==> src/rtl/seq_add_sub_if.sv <==
// Operand/result bundle for the chunked signed adder/subtractor.
// Handshake: a transfer happens on a rising edge where valid and ready are both high;
// the producer holds its data stable while valid is high and ready is low.
interface seq_add_sub_if #(
    parameter int DATA_WIDTH = 16
);
    logic                  in_valid;
    logic                  in_ready;
    logic [DATA_WIDTH-1:0] A;
    logic [DATA_WIDTH-1:0] B;
    logic                  sub;
    logic                  out_valid;
    logic                  out_ready;
    logic [DATA_WIDTH-1:0] result;
    logic                  overflow;

    modport master (
        output in_valid, A, B, sub, out_ready,
        input  in_ready, out_valid, result, overflow
    );

    modport slave (
        input  in_valid, A, B, sub, out_ready,
        output in_ready, out_valid, result, overflow
    );
endinterface

==> src/rtl/seq_add_sub.sv <==
// Multi-cycle signed adder/subtractor: CHUNK_WIDTH bits per BUSY cycle with a registered
// carry between chunks; optional saturation on signed overflow.
module seq_add_sub #(
    parameter int DATA_WIDTH  = 16,
    parameter int CHUNK_WIDTH = 4,
    parameter int SATURATE    = 0
) (
    input  logic            clk,
    input  logic            rst,
    seq_add_sub_if.slave    bus,
    output logic [1:0]      dbg_state
);
    localparam int NCHUNK = DATA_WIDTH / CHUNK_WIDTH;
    localparam int IW     = (NCHUNK > 1) ? $clog2(NCHUNK) : 1;
    localparam logic [DATA_WIDTH-1:0] MAX_POS = {1'b0, {(DATA_WIDTH-1){1'b1}}};
    localparam logic [DATA_WIDTH-1:0] MIN_NEG = {1'b1, {(DATA_WIDTH-1){1'b0}}};

    typedef enum logic [1:0] {
        IDLE = 2'd0,
        BUSY = 2'd1,
        DONE = 2'd2
    } state_t;

    state_t                 state_q, state_d;
    logic [IW-1:0]          idx_q;
    logic                   carry_q;
    logic [DATA_WIDTH-1:0]  a_q;
    logic [DATA_WIDTH-1:0]  beff_q;
    logic [DATA_WIDTH-1:0]  result_q;
    logic                   ovf_q;

    logic                   accept;
    logic                   last_chunk;
    logic [CHUNK_WIDTH-1:0] a_chunk;
    logic [CHUNK_WIDTH-1:0] b_chunk;
    logic [CHUNK_WIDTH:0]   chunk_sum;
    logic                   ovf_last;

    assign accept     = (state_q == IDLE) && bus.in_valid;
    assign last_chunk = (idx_q == IW'(NCHUNK - 1));

    always_comb begin
        a_chunk   = a_q[idx_q*CHUNK_WIDTH +: CHUNK_WIDTH];
        b_chunk   = beff_q[idx_q*CHUNK_WIDTH +: CHUNK_WIDTH];
        chunk_sum = {1'b0, a_chunk} + {1'b0, b_chunk} + {{CHUNK_WIDTH{1'b0}}, carry_q};
        // Carry into the MSB is recovered from the MSB sum bit; only meaningful on the last chunk.
        ovf_last  = (a_chunk[CHUNK_WIDTH-1] ^ b_chunk[CHUNK_WIDTH-1] ^ chunk_sum[CHUNK_WIDTH-1])
                    ^ chunk_sum[CHUNK_WIDTH];
    end

    always_comb begin
        state_d      = state_q;
        bus.in_ready  = 1'b0;
        bus.out_valid = 1'b0;
        case (state_q)
            IDLE: begin
                bus.in_ready = 1'b1;
                if (bus.in_valid) state_d = BUSY;
            end
            BUSY: begin
                if (last_chunk) state_d = DONE;
            end
            DONE: begin
                bus.out_valid = 1'b1;
                if (bus.out_ready) state_d = IDLE;
            end
            default: state_d = IDLE;
        endcase
    end

    always_ff @(posedge clk) begin
        if (rst) begin
            state_q  <= IDLE;
            idx_q    <= '0;
            carry_q  <= 1'b0;
            a_q      <= '0;
            beff_q   <= '0;
            result_q <= '0;
            ovf_q    <= 1'b0;
        end else begin
            state_q <= state_d;
            if (accept) begin
                a_q     <= bus.A;
                beff_q  <= bus.sub ? ~bus.B : bus.B;
                carry_q <= bus.sub;
                idx_q   <= '0;
            end else if (state_q == BUSY) begin
                result_q[idx_q*CHUNK_WIDTH +: CHUNK_WIDTH] <= chunk_sum[CHUNK_WIDTH-1:0];
                carry_q <= chunk_sum[CHUNK_WIDTH];
                idx_q   <= last_chunk ? '0 : idx_q + IW'(1);
                if (last_chunk) begin
                    ovf_q <= ovf_last;
                    // Later assignment overrides the chunk write above when clamping.
                    if (SATURATE != 0 && ovf_last)
                        result_q <= a_q[DATA_WIDTH-1] ? MIN_NEG : MAX_POS;
                end
            end
        end
    end

    assign bus.result   = result_q;
    assign bus.overflow = ovf_q;
    assign dbg_state    = state_q;
endmodule
==> src/flat_wrapper.sv <==
// flat-port wrapper written by rule: the top's interface ports become plain ports
module seq_add_sub_flat 
#(
    parameter int DATA_WIDTH  = 16,
    parameter int CHUNK_WIDTH = 4,
    parameter int SATURATE    = 0
)
  (clk, rst, dbg_state, bus_in_valid, bus_A, bus_B, bus_sub, bus_out_ready, bus_in_ready, bus_out_valid, bus_result, bus_overflow);
  seq_add_sub_if #(.DATA_WIDTH(DATA_WIDTH)) bus_i ();
  input  logic clk;
  input  logic rst;
  output logic [1:0] dbg_state;
  input wire logic [$bits(bus_i.in_valid)-1:0] bus_in_valid;
  input wire logic [$bits(bus_i.A)-1:0] bus_A;
  input wire logic [$bits(bus_i.B)-1:0] bus_B;
  input wire logic [$bits(bus_i.sub)-1:0] bus_sub;
  input wire logic [$bits(bus_i.out_ready)-1:0] bus_out_ready;
  output wire logic [$bits(bus_i.in_ready)-1:0] bus_in_ready;
  output wire logic [$bits(bus_i.out_valid)-1:0] bus_out_valid;
  output wire logic [$bits(bus_i.result)-1:0] bus_result;
  output wire logic [$bits(bus_i.overflow)-1:0] bus_overflow;
  assign bus_i.in_valid = bus_in_valid;
  assign bus_i.A = bus_A;
  assign bus_i.B = bus_B;
  assign bus_i.sub = bus_sub;
  assign bus_i.out_ready = bus_out_ready;
  assign bus_in_ready = bus_i.in_ready;
  assign bus_out_valid = bus_i.out_valid;
  assign bus_result = bus_i.result;
  assign bus_overflow = bus_i.overflow;
  seq_add_sub #(.DATA_WIDTH(DATA_WIDTH), .CHUNK_WIDTH(CHUNK_WIDTH), .SATURATE(SATURATE)) u_core (.clk(clk), .rst(rst), .bus(bus_i), .dbg_state(dbg_state));
endmodule
==> config.mk <==
export PLATFORM = ihp-sg13g2
export DESIGN_NAME = seq_add_sub_flat
export DESIGN_NICKNAME = d
export VERILOG_FILES = /design/src/rtl/seq_add_sub_if.sv /design/src/rtl/seq_add_sub.sv /design/src/flat_wrapper.sv
export SDC_FILE = /design/constraint.sdc
export NUM_CORES = 1
export LEC_CHECK = 0
export BUFFER_PORTS_ARGS = -buffer_cell sg13g2_buf_2
export CAP_MARGIN = 20
export CORE_MARGIN = 20
export CORE_UTILIZATION = 40
export CTS_BUF_LIST = sg13g2_buf_4 sg13g2_buf_8
export CTS_CLUSTER_DIAMETER = 100
export DETAILED_ROUTE_END_ITERATION = 8
export PLACE_DENSITY = 0.6
export SYNTH_ARGS = -nofsm -noshare
export SYNTH_HDL_FRONTEND = slang
export SYNTH_SLANG_ARGS = --single-unit
==> constraint.sdc <==
create_clock -name clk -period 2 [get_ports clk]
set_clock_uncertainty 0.2 [all_clocks]
set_input_delay 0.2 -clock clk [delete_from_list [all_inputs] [get_ports clk]]
set_output_delay 0.2 -clock clk [all_outputs]
set_load 0.05 [all_outputs]
==> ihp-sg13g2_excerpts/config.mk <==
# From ihp-sg13g2/config.mk (excerpt)
# The design's config.mk overrides what is set with ?=.
export DONT_USE_CELLS += \
sg13g2_lgcp_1 \
sg13g2_sighold \
sg13g2_slgcp_1 \
sg13g2_dfrbp_2
export MIN_ROUTING_LAYER    ?= Metal2
export MAX_ROUTING_LAYER    ?= Metal5
==> ihp-sg13g2_excerpts/tech.lef <==
# From ihp-sg13g2/lef/sg13g2_tech.lef (excerpt)
LAYER Metal1
  TYPE ROUTING ;
  DIRECTION HORIZONTAL ;
  PITCH 0.42 ;
  WIDTH 0.16 ;
END Metal1
LAYER Metal2
  TYPE ROUTING ;
  DIRECTION VERTICAL ;
  PITCH 0.48 ;
  WIDTH 0.20 ;
END Metal2
LAYER Metal3
  TYPE ROUTING ;
  DIRECTION HORIZONTAL ;
  PITCH 0.42 ;
  WIDTH 0.20 ;
END Metal3
LAYER Metal4
  TYPE ROUTING ;
  DIRECTION VERTICAL ;
  PITCH 0.48 ;
  WIDTH 0.20 ;
END Metal4
LAYER Metal5
  TYPE ROUTING ;
  DIRECTION HORIZONTAL ;
  PITCH 0.42 ;
  WIDTH 0.20 ;
END Metal5
# From ihp-sg13g2/lef/sg13g2_stdcell.lef (excerpt)
SITE CoreSite
  CLASS CORE ;
  SIZE 0.48 BY 3.78 ;
END CoreSite
==> ihp-sg13g2_excerpts/setRC.tcl <==
# From ihp-sg13g2/setRC.tcl (excerpt)
# kohm/um and pF/um, for estimates until the routed wires are extracted.
set_layer_rc -layer Metal2 -resistance 2.53519E-03 -capacitance 1.69121E-04
set_layer_rc -layer Metal3 -resistance 1.54329E-03 -capacitance 1.82832E-04
set_layer_rc -layer Metal4 -resistance 6.31424E-04 -capacitance 1.66454E-04
set_layer_rc -layer Metal5 -resistance 6.84051E-04 -capacitance 8.57431E-05
set_wire_rc -signal -resistance 2.07259E-03 -capacitance 1.73072E-04
set_wire_rc -clock -resistance 2.48603E-03 -capacitance 1.44812E-04
==> ihp-sg13g2_excerpts/cells.lib <==
/* Parts of the Liberty data used for synthesis and timing (excerpt, values as in the source).
   Cells: for some kinds of gate, the type with the most total area after synthesis of run 1. Some
   cells of the worst setup path after synthesis of run 1 are included. Some of that path's arcs
   have their delay table, in full. Everything else is left out. */
/* ihp-sg13g2/lib/sg13g2_stdcell_typ_1p20V_25C.lib */
library (sg13g2_stdcell_typ_1p20V_25C) {
  delay_model : table_lookup;
  capacitive_load_unit (1,pf);
  leakage_power_unit : "1pW";
  time_unit : "1ns";
  voltage_unit : "1V";
  input_threshold_pct_fall : 50;
  input_threshold_pct_rise : 50;
  nom_temperature : 25;
  nom_voltage : 1.2;
  output_threshold_pct_fall : 50;
  output_threshold_pct_rise : 50;
  slew_lower_threshold_pct_fall : 20;
  slew_lower_threshold_pct_rise : 20;
  slew_upper_threshold_pct_fall : 80;
  slew_upper_threshold_pct_rise : 80;
  operating_conditions (sg13g2_stdcell_typ_1p20V_25C) {
    process : 1;
    temperature : 25;
    voltage : 1.2;
  }
  lu_table_template (TIMING_DELAY_7x7ds1) {
    variable_1 : input_net_transition;
    variable_2 : total_output_net_capacitance;
  }
  cell (sg13g2_a21oi_1) {
    area : 9.072;
    cell_leakage_power : 114.477;
    pin (Y) {
      direction : "output";
      function : "!((A1*A2)+B1)";
      max_capacitance : 0.3;
    }
    pin (A1) {
      direction : "input";
      capacitance : 0.00301392;
      rise_capacitance : 0.00298592;
      fall_capacitance : 0.00304192;
    }
    pin (A2) {
      direction : "input";
      capacitance : 0.00304949;
      rise_capacitance : 0.00309582;
      fall_capacitance : 0.00300316;
    }
    pin (B1) {
      direction : "input";
      capacitance : 0.00287829;
      rise_capacitance : 0.0029488;
      fall_capacitance : 0.00280779;
    }
  }
  cell (sg13g2_buf_1) {
    area : 7.2576;
    pin (X) {
      direction : "output";
      function : "A";
      max_capacitance : 0.3;
      timing () {
        related_pin : "A";
        timing_sense : positive_unate;
        timing_type : combinational;
        cell_rise (TIMING_DELAY_7x7ds1) {
          index_1 ("0.0186, 0.0966, 0.174, 0.3294, 0.6408, 1.263, 2.5074");
          index_2 ("0.001, 0.0234, 0.039, 0.0648, 0.108, 0.18, 0.3");
          values ( \
            "0.0497009, 0.115315, 0.158891, 0.230819, 0.350969, 0.551218, 0.884669", \
            "0.0829743, 0.149228, 0.192875, 0.26469, 0.385024, 0.585176, 0.91895", \
            "0.103788, 0.170779, 0.214343, 0.286279, 0.406452, 0.606907, 0.940268", \
            "0.132908, 0.202704, 0.246186, 0.317797, 0.437829, 0.63809, 0.971759", \
            "0.172056, 0.249008, 0.292117, 0.363637, 0.483223, 0.683356, 1.01661", \
            "0.224761, 0.315172, 0.358203, 0.429152, 0.5489, 0.747993, 1.08054", \
            "0.295565, 0.406667, 0.45348, 0.525325, 0.64542, 0.845755, 1.1786" \
          );
        }
      }
    }
    pin (A) {
      direction : "input";
      capacitance : 0.00226339;
      rise_capacitance : 0.00229273;
      fall_capacitance : 0.00223405;
    }
  }
  cell (sg13g2_dfrbpq_1) {
    area : 48.9888;
    cell_leakage_power : 510.516;
    pin (Q) {
      direction : "output";
      function : "IQ";
      max_capacitance : 0.3;
      timing () {
        related_pin : "CLK";
        timing_sense : non_unate;
        timing_type : rising_edge;
        cell_fall (TIMING_DELAY_7x7ds1) {
          index_1 ("0.0186, 0.0966, 0.174, 0.3294, 0.6408, 1.263, 2.5074");
          index_2 ("0.001, 0.0234, 0.039, 0.0648, 0.108, 0.18, 0.3");
          values ( \
            "0.154285, 0.209118, 0.243731, 0.300859, 0.396453, 0.555453, 0.820278", \
            "0.191894, 0.246853, 0.281603, 0.338701, 0.434144, 0.593605, 0.857955", \
            "0.217177, 0.272107, 0.306819, 0.363899, 0.459339, 0.618299, 0.883161", \
            "0.253708, 0.308658, 0.343414, 0.400468, 0.495945, 0.654813, 0.919667", \
            "0.304544, 0.359502, 0.394272, 0.451322, 0.546755, 0.705678, 0.97054", \
            "0.373717, 0.428682, 0.463415, 0.520528, 0.615938, 0.774976, 1.03977", \
            "0.460282, 0.51517, 0.549932, 0.607023, 0.702482, 0.861511, 1.12629" \
          );
        }
      }
    }
    pin (CLK) {
      direction : "input";
      capacitance : 0.00276968;
      rise_capacitance : 0.00296935;
      fall_capacitance : 0.00253673;
    }
    pin (D) {
      direction : "input";
      capacitance : 0.00141962;
      rise_capacitance : 0.00140953;
      fall_capacitance : 0.00142972;
    }
    pin (RESET_B) {
      direction : "input";
      capacitance : 0.00508666;
      rise_capacitance : 0.00509659;
      fall_capacitance : 0.00507838;
    }
    ff (IQ,IQN) {
      clear : "RESET_B'";
      clocked_on : "CLK";
      next_state : "D";
    }
  }
  cell (sg13g2_mux4_1) {
    area : 38.1024;
    cell_leakage_power : 464.975;
    pin (X) {
      direction : "output";
      function : "(A0*(!S0*!S1))+(A1*(S0*!S1))+(A2*(!S0*S1))+(A3*(S0*S1))";
      max_capacitance : 0.3;
    }
    pin (A0) {
      direction : "input";
      capacitance : 0.0027824;
      rise_capacitance : 0.00282588;
      fall_capacitance : 0.00273892;
    }
    pin (A1) {
      direction : "input";
      capacitance : 0.00275974;
      rise_capacitance : 0.00280055;
      fall_capacitance : 0.00271894;
    }
    pin (A2) {
      direction : "input";
      capacitance : 0.00278105;
      rise_capacitance : 0.0028228;
      fall_capacitance : 0.0027393;
    }
    pin (A3) {
      direction : "input";
      capacitance : 0.00284281;
      rise_capacitance : 0.00288339;
      fall_capacitance : 0.00280222;
    }
    pin (S0) {
      direction : "input";
      capacitance : 0.00824878;
      rise_capacitance : 0.00983066;
      fall_capacitance : 0.0066669;
    }
    pin (S1) {
      direction : "input";
      capacitance : 0.00501805;
      rise_capacitance : 0.0050733;
      fall_capacitance : 0.0049628;
    }
  }
  cell (sg13g2_nand2_1) {
    area : 7.2576;
    cell_leakage_power : 81.2456;
    pin (Y) {
      direction : "output";
      function : "!(A*B)";
      max_capacitance : 0.3;
    }
    pin (A) {
      direction : "input";
      capacitance : 0.00288593;
      rise_capacitance : 0.00292764;
      fall_capacitance : 0.00284422;
    }
    pin (B) {
      direction : "input";
      capacitance : 0.00297812;
      rise_capacitance : 0.00309603;
      fall_capacitance : 0.0028602;
    }
  }
  cell (sg13g2_nor2_1) {
    area : 7.2576;
    cell_leakage_power : 82.9235;
    pin (Y) {
      direction : "output";
      function : "!(A+B)";
      max_capacitance : 0.3;
    }
    pin (A) {
      direction : "input";
      capacitance : 0.00304068;
      rise_capacitance : 0.00301218;
      fall_capacitance : 0.00306918;
    }
    pin (B) {
      direction : "input";
      capacitance : 0.00291906;
      rise_capacitance : 0.00299277;
      fall_capacitance : 0.00284534;
    }
  }
}
Word level (Yosys, flattened, before mapping)
Index checks and enable logic that the tools add are counted.

Input port bits: 37. Bits in registers: 54. Logic and storage cells: 44. Output and inout port bits: 21.

Add/subtract/negate cells: 4. Bitwise logic cells: 5. Reductions and logical operators: 7. Shift-type cells: 4. Multiplexer cells: 11. Equality and inequality tests: 6.

Operator list (number): $neg 4->34 (1); $shift 4x34->16 const A (1); $shiftx 4x34->16 (1); $shiftx 16x5->4 (2); $bwmux 16 (1); $mux 16 (1); $not 16->16 (1); $mux 2 (4); $pmux 2 s3 (1); $reduce_and 3->1 (2); $add 4x4->5 (1); $add 5x1->5 (1); $eq 2x2->1 const B (2); $mux 1 (4); $ne 2x2->1 const B (2); $xor 1x1->1 (3); $add 2x1->2 const B (1); $eq 2x1->1 const B (1); $logic_not 2->1 (1); $ne 2x1->1 const B (1); $reduce_and 2->1 (1); $reduce_bool 2->1 (1); $reduce_or 2->1 (1); $logic_and 1x1->1 (1); $not 1->1 (1).

Longest topological paths before layout
Gate-level depths: netlist of run 1.

Word-level depth: 5. Depth in mapped cells: 8.

Least setup slack after synthesis of run 1
Ideal clock, no wire load.

Path type: register -> register. From: register u_core.state_q[0], in the netlist u_core.dbg_state[0]. To: register u_core.carry_q. Cell stages (with the launch flop): 8. Data arrival time: 1403 ps. Period minus slack after synthesis: 1741 ps. Path slack: 259 ps. Buffers on the path: 2. Setup time: 138 ps. Required time: 1662 ps. Cells stage by stage: dfrbpq_1 buf_1 nor2_1 and2_1 buf_1 a22oi_1 and3_1 a221oi_1.

Word-level cells in the longest chain between the ends: 3. Elaborated cells on any way between the ends: 5.

Ends and longest elaborated chain: start: declaration (line seq_add_sub.sv:24) `state_t state_q, state_d;`; start signal: assignment (line seq_add_sub.sv:81) `state_q <= state_d;`; $logic_not 2->1 (line seq_add_sub.sv:39) `assign accept = (state_q == IDLE) && bus.in_valid;`; $logic_and 1x1->1 (line seq_add_sub.sv:39); $mux 1 / $reduce_bool 2->1 (equally long branches); end signal: assignment (line seq_add_sub.sv:85) `carry_q <= bus.sub;`; end signal: assignment (line seq_add_sub.sv:89) `carry_q <= chunk_sum[CHUNK_WIDTH];`; end: declaration (line seq_add_sub.sv:26) `logic carry_q;`.

Several ways; a longest one is shown, not always the timed one. A chain may end at the register's enable or synchronous reset.

Worst setup path in the final report of run 1
From: register u_core.idx_q[0]. To: register u_core.result_q[11], in the netlist u_core.bus.result[11].

Word-level cells in the longest chain between the ends: 5. Elaborated cells on any way between the ends: 8.

Ends and longest elaborated chain: start: declaration (line seq_add_sub.sv:25) `logic [IW-1:0] idx_q;`; start signal: assignment (line seq_add_sub.sv:90) `idx_q <= last_chunk ? '0 : idx_q + IW'(1);`; $shiftx 16x5->4, on equally long branches (line seq_add_sub.sv:43, seq_add_sub.sv:44); $add 4x4->5 (line seq_add_sub.sv:45) `chunk_sum = {1'b0, a_chunk} + {1'b0, b_chunk} + {{CHUNK_WIDTH{1'b0}}, carry_q};`; $add 5x1->5 (line seq_add_sub.sv:45); $shiftx 4x34->16 (line seq_add_sub.sv:88) `result_q[idx_q*CHUNK_WIDTH +: CHUNK_WIDTH] <= chunk_sum[CHUNK_WIDTH-1:0];`; $bwmux 16 (*) (line seq_add_sub.sv:88); end signal: indexed assignment (line seq_add_sub.sv:88); end signal: assignment (line seq_add_sub.sv:95) `result_q <= a_q[DATA_WIDTH-1] ? MIN_NEG : MAX_POS;`; end: declaration (line seq_add_sub.sv:29) `logic [DATA_WIDTH-1:0] result_q;`.

Every way passes the cells marked *; elsewhere a longest branch is shown, timed or not.

The excerpt's cells in the synthesized netlist of run 1
Cells by type: dfrbpq_1 (number 54, area 2645.4 um^2); nand2_1 (number 56, area 406.4 um^2); mux4_1 (number 8, area 304.8 um^2); nor2_1 (number 42, area 304.8 um^2); a21oi_1 (number 30, area 272.2 um^2); buf_1 (number 18, area 130.6 um^2); other types (22) (number 104, area 1182.9 um^2); all cells (number 312, area 5247.2 um^2).

Worst setup path after synthesis of run 1, arc by arc
Ideal clock, no wire load.

Path type: register -> register. Clock arrival at the launching flip-flop: 0.0000 ns.

Arc by arc: dfrbpq_1 (arc CLK -> Q, transitions rise -> fall, input slew 0.0000 ns, load capacitance 0.0522 pF, arc delay 0.2640 ns); buf_1 (arc A -> X, transitions fall -> fall, input slew 0.1645 ns, load capacitance 0.0288 pF, arc delay 0.1731 ns); nor2_1 (arc A -> Y, transitions fall -> rise, input slew 0.0975 ns, load capacitance 0.0557 pF, arc delay 0.3907 ns); and2_1 (arc B -> X, transitions rise -> rise, input slew 0.4705 ns, load capacitance 0.0023 pF, arc delay 0.1766 ns); buf_1 (arc A -> X, transitions rise -> rise, input slew 0.0362 ns, load capacitance 0.0160 pF, arc delay 0.1013 ns); a22oi_1 (arc A2 -> Y, transitions rise -> fall, input slew 0.0746 ns, load capacitance 0.0055 pF, arc delay 0.0902 ns); and3_1 (arc A -> X, transitions fall -> fall, input slew 0.0837 ns, load capacitance 0.0030 pF, arc delay 0.0944 ns); a221oi_1 (arc B2 -> Y, transitions fall -> rise, input slew 0.0232 ns, load capacitance 0.0014 pF, arc delay 0.1127 ns).

Data arrival time: 1.4028 ns. Required time: 1.6619 ns. Path slack: 0.2591 ns.

==> flow_metrics.tcl, run 1 <==
set metrics [dict create \
    wire_length_of_the_first_global_routing_pass_um 16000 \
    total_power_uw 2240 \
    die_area_um2 23900 \
    placed_cells_incl_taps 430 \
    finalSetupViolCount 0 \
    yosys.area.top_type_share_pct 50.4 \
    drc 0 \
    taps 0 \
    design.core.area_um2 12500 \
    synth_sequential_area_ratio_pct 50.4 \
    path_class "reg -> reg" \
    critical_path.endpoint_type "flip-flop" \
    routed_length_on_metal4_um 260 \
    grt-ovfl-total 0 \
    syn-mean-instance-area_um2 16.8 \
    final-instance-count-excl-fill 471 \
    crit_family "buffers and inverters" \
    clockBufferDepth 2 \
    syn_inst 312 \
    pre_cts_slack_ns -0.00805 \
    reg2reg_setup_slack_ns 0.22 \
    finalWirelength_um 9960 \
    setup.worst_path.start_class "flip-flop" \
    pins_over_their_fanout_limit 0 \
    syn2layout_area_growth_pct 29.6 \
    vias_per_cell 5.12 \
    clkSlewWorstSetupHoldPaths_ns 0.05 \
    post_drt_wl_per_cell_um 21.2 \
    vdd.ir_drop.worst_mv 3.49 \
    worst-endpoint-required_ns 1.91 \
    clock_latency_ns 0.24 \
    max_freq_mhz 560 \
    antenna_violating_nets_left 0 \
    yosys_register_bits 54 \
    initialDrtViolationCount 101 \
    power.density_cell_area_nw_per_um2 330 \
    grt_antenna_before_repair 0 \
    crit_buf_inv 2 \
    critical_path_peak_fanout 6 \
    critical_path_arrival_ns 1.70 \
    place_congestion 0.504 \
    final_nets 508 \
    cts-htree-levels 3 \
    final_critical_path_setup_slack_ns 0.215 \
    post_route_cells_drive_above_1_share_pct 14.9 \
    dieWidth_um 155 \
    finalCritPeriodShare_pct 89.2 \
    drv_slew 0 \
    cpMaxStageDelayCell "sg13g2_mux4_1" \
    io_buffer_count 57 \
    finalHoldViolations 0 \
    layout.cells.most_common_list "58 x sg13g2_buf_2, 56 x sg13g2_nand2_1, 54 x sg13g2_tiehi" \
    netlist_area_um2 5250 \
    worst_slew_pin_slew_ns 0.340 \
    yosysTopAreaCell "sg13g2_dfrbpq_1" \
    largest_cells_by_area_after_synthesis "sg13g2_dfrbpq_1 50%, sg13g2_nand2_1 7.7%, sg13g2_mux4_1 5.8%" \
    cts_sinks 54 \
    dpl.hpwl_um 7770 \
    hold_path.class "in -> reg" \
    layout.cells.most_common "sg13g2_buf_2" \
    clk_root_buffer_cell "sg13g2_buf_4" \
    crit_chain "buf_1 -> mux4_1 -> nor2_1 -> nor2b_1 -> a221oi_1 -> buf_2 -> xnor2_1 -> a21oi_1" \
    vertical_die_dimension_um 155 \
    run_status "finished, final reports clean" \
    ys.warnings.count 1 \
    initial_utilization_pct 41.9 \
    synth_cell_type_count 28 \
    total_length_of_routed_metal3_wires_um 4270 \
    rows 29 \
    top_level_ports 58 \
    tritoncts_clock_tree "built" \
    cts_made_buffers 9 \
    postPlaceCellArea_um2 6170 \
    max_cap_violations 0 \
    rsz0062_at_grt "false" \
    n_antenna_cell 0 \
    drt-metal2-wl_um 5430 \
    finalCriticalPeriod_ns 1.78 \
    num_vias 2413 \
    first_pass_iters 4 \
    critical-path-max-stage-delay_ns 0.33 \
    gr-usage-all-layers_pct 5.93 \
    final_cell_area_um2 6800 \
    first_global_vias 2562 \
    worst_slew_margin_rel_pct 86.5 \
    cellLeakagePower_uw 0.388 \
    pin_count_of_the_biggest_net_entering_global_routing 9 \
]
==> layout make-up <==
cell class	count	area [um2]
Fill cell	721	5720
Sequential cell	54	2650
Multi-Input combinational cell	230	2380
Timing Repair Buffer	116	1210
Tie cell	54	392
Clock buffer	9	131
Inverter	6	32.7
Clock inverter	2	10.9
==> flip-flops by register name (all words and copies together) (netlist names) <==
register and count:
u_core.beff_q 16, u_core.bus.result 16, u_core.bus.overflow 1, u_core.a_q 16, u_core.idx_q 2, u_core.dbg_state 2, u_core.carry_q 1
==> cells in the mapped netlist (all sizes together) <==
master / count
nor3: 19
nor2: 43
nor2b: 2
dfrbpq: 54
a221oi: 2
nand2: 56
xor2: 17
mux2: 5
xnor2: 7
a21oi: 31
inv: 6
a21o: 2
and2: 3
and3: 3
o21ai: 9
nor4: 1
a22oi: 2
nand2b: 4
buf: 21
nand4: 1
mux4: 8
nand3b: 4
tiehi: 1
nand3: 11
==> path summary, 6_finish.rpt <==
path         cells past startpoint             startpoint                     to
max                              8        u_core.idx_q[0]  u_core.bus.result[11]
min                              4               bus_B[2]       u_core.beff_q[2]
max reg2reg                      8        u_core.idx_q[0]  u_core.bus.result[11]
min reg2reg                      2  u_core.bus.result[10]  u_core.bus.result[10]
==> worst reg2reg max path: stages (launching register included) <==
cell             delay [ns]
sg13g2_dfrbpq_2        0.27
sg13g2_buf_1           0.19
sg13g2_mux4_1          0.33
sg13g2_nor2_1          0.10
sg13g2_nor2b_1         0.06
sg13g2_a221oi_1        0.14
sg13g2_buf_2           0.14
sg13g2_xnor2_1         0.14
sg13g2_a21oi_1         0.10
==> cells by family after synthesis <==
kind of cell / share of synthesized area, %
AOI/OAI and AO/OA: 8.47
xor gates and xnor gates: 6.64
other: 0.138
DFF: 50.4
muxes: 7.54
buffers and inverters: 4.18
and+or+nand+nor: 22.6
==> stage by stage <==
| stage | utilization (%) | TNS [ns] | hold slack (ns) |
|---|---|---|---|
| 3_5_place_dp | 49.3 | -0.00805 | 0.0877 |
| 4_1_cts | 54.3 | 0 | 0.00174 |
| 6_report | 54.3 | 0 | 0.0122 |
| 2_1_floorplan | - | 0 | 0.0772 |
| 3_3_place_gp | 49.3 | 0 | 0.0829 |
| 5_1_grt | 54.3 | 0 | 0.0102 |
==> metal layers <==
layer | vias up | track usage (%) | part of all wire [%]
Metal1 | 1360 | - | -
Metal2 | 1028 | 15.3 | 55
Metal3 | 25 | 9.15 | 43
Metal4 | 0 | 0 | 2.6
Metal5 | - | 0 | 0
==> power by group <==
group	total (uW)	internal, uW	switching [uW]
sequential	1550	1520	22.9
combinational	297	141	155
clock	399	169	230
==> repair_timing <==
action | CTS | global route
endpoints found under the hold margin | 30 | 0
pin swaps | 1 | 0
setup buffers | 1 | 0
hold buffers | 29 | 0
resized for setup | 0 | 1
endpoints found under the setup margin | 4 | 2
(Power assumes the default switching activity.)
==> run 2: changes to the inputs <==
- CORE_ASPECT_RATIO: unset -> 2
==> run 2 against run 1 <==
First-iteration DRC count is 32% lower; die area is 2.3% higher; fmax shrank 2.6%; worst setup slack lost 0.049 ns; critical path type unchanged; largest power group unchanged.
==> flow_metrics.tcl, run 2 (synthesis results as in run 1) <==
set metrics [dict create \
    run_status "finished, final reports clean" \
    cts-htree-levels 3 \
    clockBufferDepth 2 \
    taps 0 \
    cts_sinks 54 \
    vias_per_cell 5.22 \
    crit_buf_inv 2 \
    clock_latency_ns 0.18 \
    share_clk_of_total_power_pct 24.3 \
    antenna_violating_nets_left 0 \
    crit_chain "buf_1 -> mux4_1 -> nor2_1 -> nor2b_1 -> a221oi_1 -> buf_1 -> mux2_1 -> a21oi_1" \
    rows 42 \
    cellLeakagePower_uw 0.410 \
    drc 0 \
    max_freq_mhz 545 \
    syn2layout_area_growth_pct 27.4 \
    finalSetupViolCount 0 \
    drv_slew 0 \
    hold_path.class "in -> reg" \
    pins_over_their_fanout_limit 0 \
    rsz0062_at_grt "false" \
    tritoncts_clock_tree "built" \
    clk_root_buffer_cell "sg13g2_buf_8" \
    cts_made_buffers 9 \
    power_frac_comb_pct 11.6 \
    pin_count_of_the_biggest_net_entering_global_routing 9 \
    use_metal3_pct 7.66 \
    critical_path.endpoint_type "flip-flop" \
    groute.layer.metal2.usage_pct 17.7 \
    top_level_ports 58 \
    io_buffer_count 57 \
    relative_contribution_of_sequential_cells_to_total_power_pct 64.1 \
    finalHoldWorstSlack_ns 0.0269 \
    worst_slew_pin_slew_ns 0.497 \
    power_switching_uw 437 \
    critical_path_arrival_ns 1.69 \
    worst-endpoint-required_ns 1.85 \
    finalWirelength_um 10400 \
    finalCriticalPeriod_ns 1.83 \
    num_vias 2397 \
    clkSlewWorstSetupHoldPaths_ns 0.03 \
    cpMaxStageDelayCell "sg13g2_mux4_1" \
    grt-ovfl-total 0 \
    finalHoldViolations 0 \
    first_global_vias 2499 \
    grt_antenna_before_repair 0 \
    path_class "reg -> reg" \
    place_congestion 0.522 \
    die_area_um2 24400 \
    layout.cells.most_common "sg13g2_buf_2" \
    setup.worst_path.start_class "flip-flop" \
    max_cap_violations 0 \
    power.switching_fraction_pct 18.0 \
    layout.cells.most_common_list "57 x sg13g2_buf_2, 56 x sg13g2_nand2_1, 54 x sg13g2_tiehi" \
    critical_path_peak_fanout 7 \
    dpl.hpwl_um 8580 \
    initial_utilization_pct 41.0 \
    worst_slew_margin_rel_pct 80.2 \
    initialDrtViolationCount 69 \
    grt.busiest_layer "Metal2" \
    first_pass_iters 4 \
    gr-usage-all-layers_pct 6.08 \
    dieWidth_um 121 \
    crit_family "multiplexers" \
    power.density_cell_area_nw_per_um2 364 \
    most_prevalent_standard_cell_on_the_critical_path "sg13g2_buf_1" \
    post_route_cells_drive_above_1_share_pct 15.0 \
    vertical_die_dimension_um 202 \
    intPower_uw 1990 \
    fin_setup_tns_ns 0 \
    grt.metal4_usage_pct 0 \
    fillers 762 \
    wire_length_of_the_first_global_routing_pass_um 16000 \
    vdd.ir_drop.worst_mv 2.98 \
    post_drt_wl_per_cell_um 22.7 \
    design.core.area_um2 12800 \
    final_nets 496 \
    critical-path-max-stage-delay_ns 0.33 \
    finalCritPeriodShare_pct 91.7 \
    n_antenna_cell 0 \
]
run 2: cell types whose count changed in the layout (fill, tap and decap cells not counted), sizes merged:
cell         before  now
dlygate4sd3      29   17
run 2: area by class of cell:
cell class                      instances  area, um2  share of cell area, %
Clock buffer                            9        212                   3.18
Tie cell                               54        392                   5.86
Clock inverter                          2       10.9                  0.163
Inverter                                6       32.7                  0.489
Timing Repair Buffer                  104       1010                   15.2
Multi-Input combinational cell        230       2380                   35.5
Sequential cell                        54       2650                   39.6
run 2: per-stage QoR:
stage          area (um2)  instances  worst slack, ns  util [%]  power, uW
4_1_cts              6660        458           0.0753      52.1       2450
3_5_place_dp         6180        431           0.0830      48.3       1830
3_3_place_gp         6180        431            0.137      48.3       1830
2_1_floorplan        5630        365            0.259         -       1750
6_report             6680        459            0.167      52.2       2430
5_1_grt              6680        459           0.0666      52.2       2510
run 2: power by group through the flow:
| stage | Combinational (uW) | Sequential, uW | Clock [uW] |
|---|---|---|---|
| 6_report | 282 | 1560 | 591 |
| 5_1_grt | 310 | 1560 | 643 |
| 4_1_cts | 281 | 1560 | 609 |
| 3_5_place_dp | 261 | 1570 | 0 |
| 3_3_place_gp | 258 | 1570 | 0 |
| 2_1_floorplan | 177 | 1570 | 0 |
run 2: worst paths after layout:
kind / start / endpoint / slack, ns / cells after the start
worst max-delay path: u_core.idx_q[0] / u_core.bus.overflow / 0.17 / 8
worst min-delay path: bus_A[2] / u_core.a_q[2] / 0.03 / 3
worst max register to register: u_core.idx_q[0] / u_core.bus.overflow / 0.17 / 8
worst min register to register: u_core.bus.result[10] / u_core.bus.result[10] / 0.09 / 2
run 2: routing by layer:
metal	vias to the layer above	routed length, um
Metal5	-	0
Metal1	1345	-
Metal4	0	244
Metal3	29	3740
Metal2	1023	6430
run 2: timing repair:
action,4_1_cts,5_1_grt
resized for setup,0,1
setup buffers,0,0
setup endpoints to repair,0,5
hold endpoints to repair,14,1
hold buffers,16,1
run 2: worst reg2reg max path: cells and delay by family (launching register included):
family,cells,stage delay (ns)
mux,2,0.52
compound gates,2,0.20
flops,1,0.27
simple gates,2,0.16
buf+inv,2,0.36
==> run 3: changes to the inputs <==
- PLACE_DENSITY: 0.6 -> unset
==> run 3 against run 2 <==
Non-clock buffer count fell by 1; critical endpoint is now u_core.bus.result[3]; first-iteration DRC count rose by 55%; critical path depth did not move; total power fell by 0.33%; die area did not move; register-to-register slack improved by 0.05 ns; core utilization fell by 0.057 points; global-route usage fell by 0.11 points; sequential power barely moved; highest routed layer unchanged; worst setup slack improved by 0.054 ns.
==> flow_metrics.tcl, run 3 (synthesis results as in run 1) <==
set metrics [dict create \
    hold_path.class "in -> reg" \
    critical_path.endpoint_type "flip-flop" \
    rsz0062_at_grt "false" \
    final_critical_path_setup_slack_ns 0.221 \
    setup.worst_path.start_class "flip-flop" \
    clock_latency_ns 0.18 \
    clockBufferDepth 2 \
    max_freq_mhz 562 \
    finalWirelength_um 10200 \
    power.density_cell_area_nw_per_um2 363 \
    num_vias 2442 \
    power_frac_comb_pct 11.7 \
    final_cell_area_um2 6680 \
    grt_antenna_before_repair 0 \
    routed_length_on_metal4_um 147 \
    highest_layer "Metal4" \
    total_length_of_routed_metal3_wires_um 3680 \
    cts-htree-levels 3 \
    postPlaceCellArea_um2 6200 \
    syn2layout_area_growth_pct 27.2 \
    pre_cts_slack_ns 0.0748 \
    intPower_uw 1990 \
    top_level_ports 58 \
    pin_count_of_the_biggest_net_entering_global_routing 9 \
    first_global_vias 2490 \
    post_drt_wl_per_cell_um 22.2 \
    path_class "reg -> reg" \
    initial_utilization_pct 41.0 \
    drc 0 \
    finalCritPeriodShare_pct 89.0 \
    worst_slew_margin_rel_pct 86.5 \
    vias_per_cell 5.33 \
    dieWidth_um 121 \
    max_cap_violations 0 \
    clk_root_buffer_cell "sg13g2_buf_8" \
    cts_sinks 54 \
    finalHoldViolations 0 \
    layout.cells.most_common_list "60 x sg13g2_buf_2, 56 x sg13g2_nand2_1, 54 x sg13g2_dfrbpq_1, 54 x sg13g2_tiehi, 42 x sg13g2_nor2_1" \
    tritoncts_clock_tree "built" \
    post_route_cells_drive_above_1_share_pct 15.9 \
    layout.cells.most_common "sg13g2_buf_2" \
    grt-ovfl-total 0 \
    antenna_violating_nets_left 0 \
    power_switching_uw 429 \
    finalSetupViolCount 0 \
    cellLeakagePower_uw 0.410 \
    io_buffer_count 57 \
    finalCriticalPeriod_ns 1.78 \
    post_cts_resized 0 \
    gr-usage-all-layers_pct 5.97 \
    critical_path_peak_fanout 8 \
    pins_over_their_fanout_limit 0 \
    worst_slew_pin_slew_ns 0.338 \
    wire_length_of_the_first_global_routing_pass_um 15800 \
    design.core.area_um2 12800 \
    final_core_occ_pct 52.1 \
    critical_path_arrival_ns 1.63 \
    die_area_um2 24400 \
    dpl.hpwl_um 8440 \
    share_clk_of_total_power_pct 24.1 \
    worst-endpoint-required_ns 1.85 \
    cts_made_buffers 9 \
    n_antenna_cell 0 \
    relative_contribution_of_sequential_cells_to_total_power_pct 64.2 \
    fin_setup_tns_ns 0 \
    place_congestion 0.520 \
    run_status "finished, final reports clean" \
    clkSlewWorstSetupHoldPaths_ns 0.03 \
    vertical_die_dimension_um 202 \
    taps 0 \
    drt-metal2-wl_um 6340 \
    initialDrtViolationCount 107 \
    final_nets 495 \
    first_pass_iters 4 \
    drv_slew 0 \
    vdd.ir_drop.worst_mv 2.63 \
    rows 42 \
    power.switching_fraction_pct 17.7 \
]
==> run 3: cell count changes in the layout (fill, tap and decap cells not counted) <==
cell and change:
sg13g2_dfrbpq_1 +1, sg13g2_dfrbpq_2 -1, sg13g2_buf_8 +1, sg13g2_buf_1 -3, sg13g2_buf_2 +3, sg13g2_buf_4 +1, sg13g2_dlygate4sd3_1 -3
==> run 3: critical path, cell delays in order (launching register included) <==
cell	delay, ns
sg13g2_dfrbpq_1	0.26
sg13g2_buf_8	0.14
sg13g2_mux4_1	0.29
sg13g2_nor2_2	0.11
sg13g2_o21ai_1	0.13
sg13g2_a221oi_1	0.15
sg13g2_buf_2	0.13
sg13g2_xnor2_1	0.14
sg13g2_a21oi_1	0.10
==> run 3: power groups by stage <==
stage	clock network, uW	logic (uW)	registers, uW
final	584	284	1550
after global routing	638	314	1560
after CTS	603	281	1550
after detailed placement	0	265	1570
after global placement	0	261	1570
after floorplan	0	177	1570
==> run 3: metrics by stage <==
stage                     hold slack (ns)  total power [uW]  cells
final                             0.00996              2420    458
after detailed placement           0.0875              1830    430
after global placement             0.0848              1830    430
after CTS                         0.00284              2440    454
after floorplan                    0.0772              1750    365
after global routing              0.00840              2510    458
==> run 3: worst paths after layout <==
check                                             to  slack (ns)  depth (start not counted)                 start
worst max-delay path            u_core.bus.result[3]        0.22                          8       u_core.idx_q[0]
worst min-delay path                  u_core.a_q[15]        0.01                          3             bus_A[15]
worst max register to register  u_core.bus.result[3]        0.22                          8       u_core.idx_q[0]
worst min register to register  u_core.bus.result[2]        0.09                          2  u_core.bus.result[2]
==> run 3: repair_timing <==
action,in CTS,in global routing
endpoints found under the setup margin,0,4
hold endpoints to repair,13,1
hold buffers,13,1
setup buffers,0,3
==> run 3: layout make-up <==
class / instances / area, um2
clock inverter: 2 / 10.9
fill: 757 / 6130
timing repair buffer: 103 / 1010
multi-input combinational: 230 / 2380
sequential: 54 / 2650
tie: 54 / 392
inverter: 6 / 32.7
clock buffer: 9 / 212
==> run 3: per-layer routing <==
metal   vias up  GRT usage [%]
Metal1     1348              -
Metal2     1067           17.7
Metal3       27           7.26
Metal4        0              0
Metal5        -              0
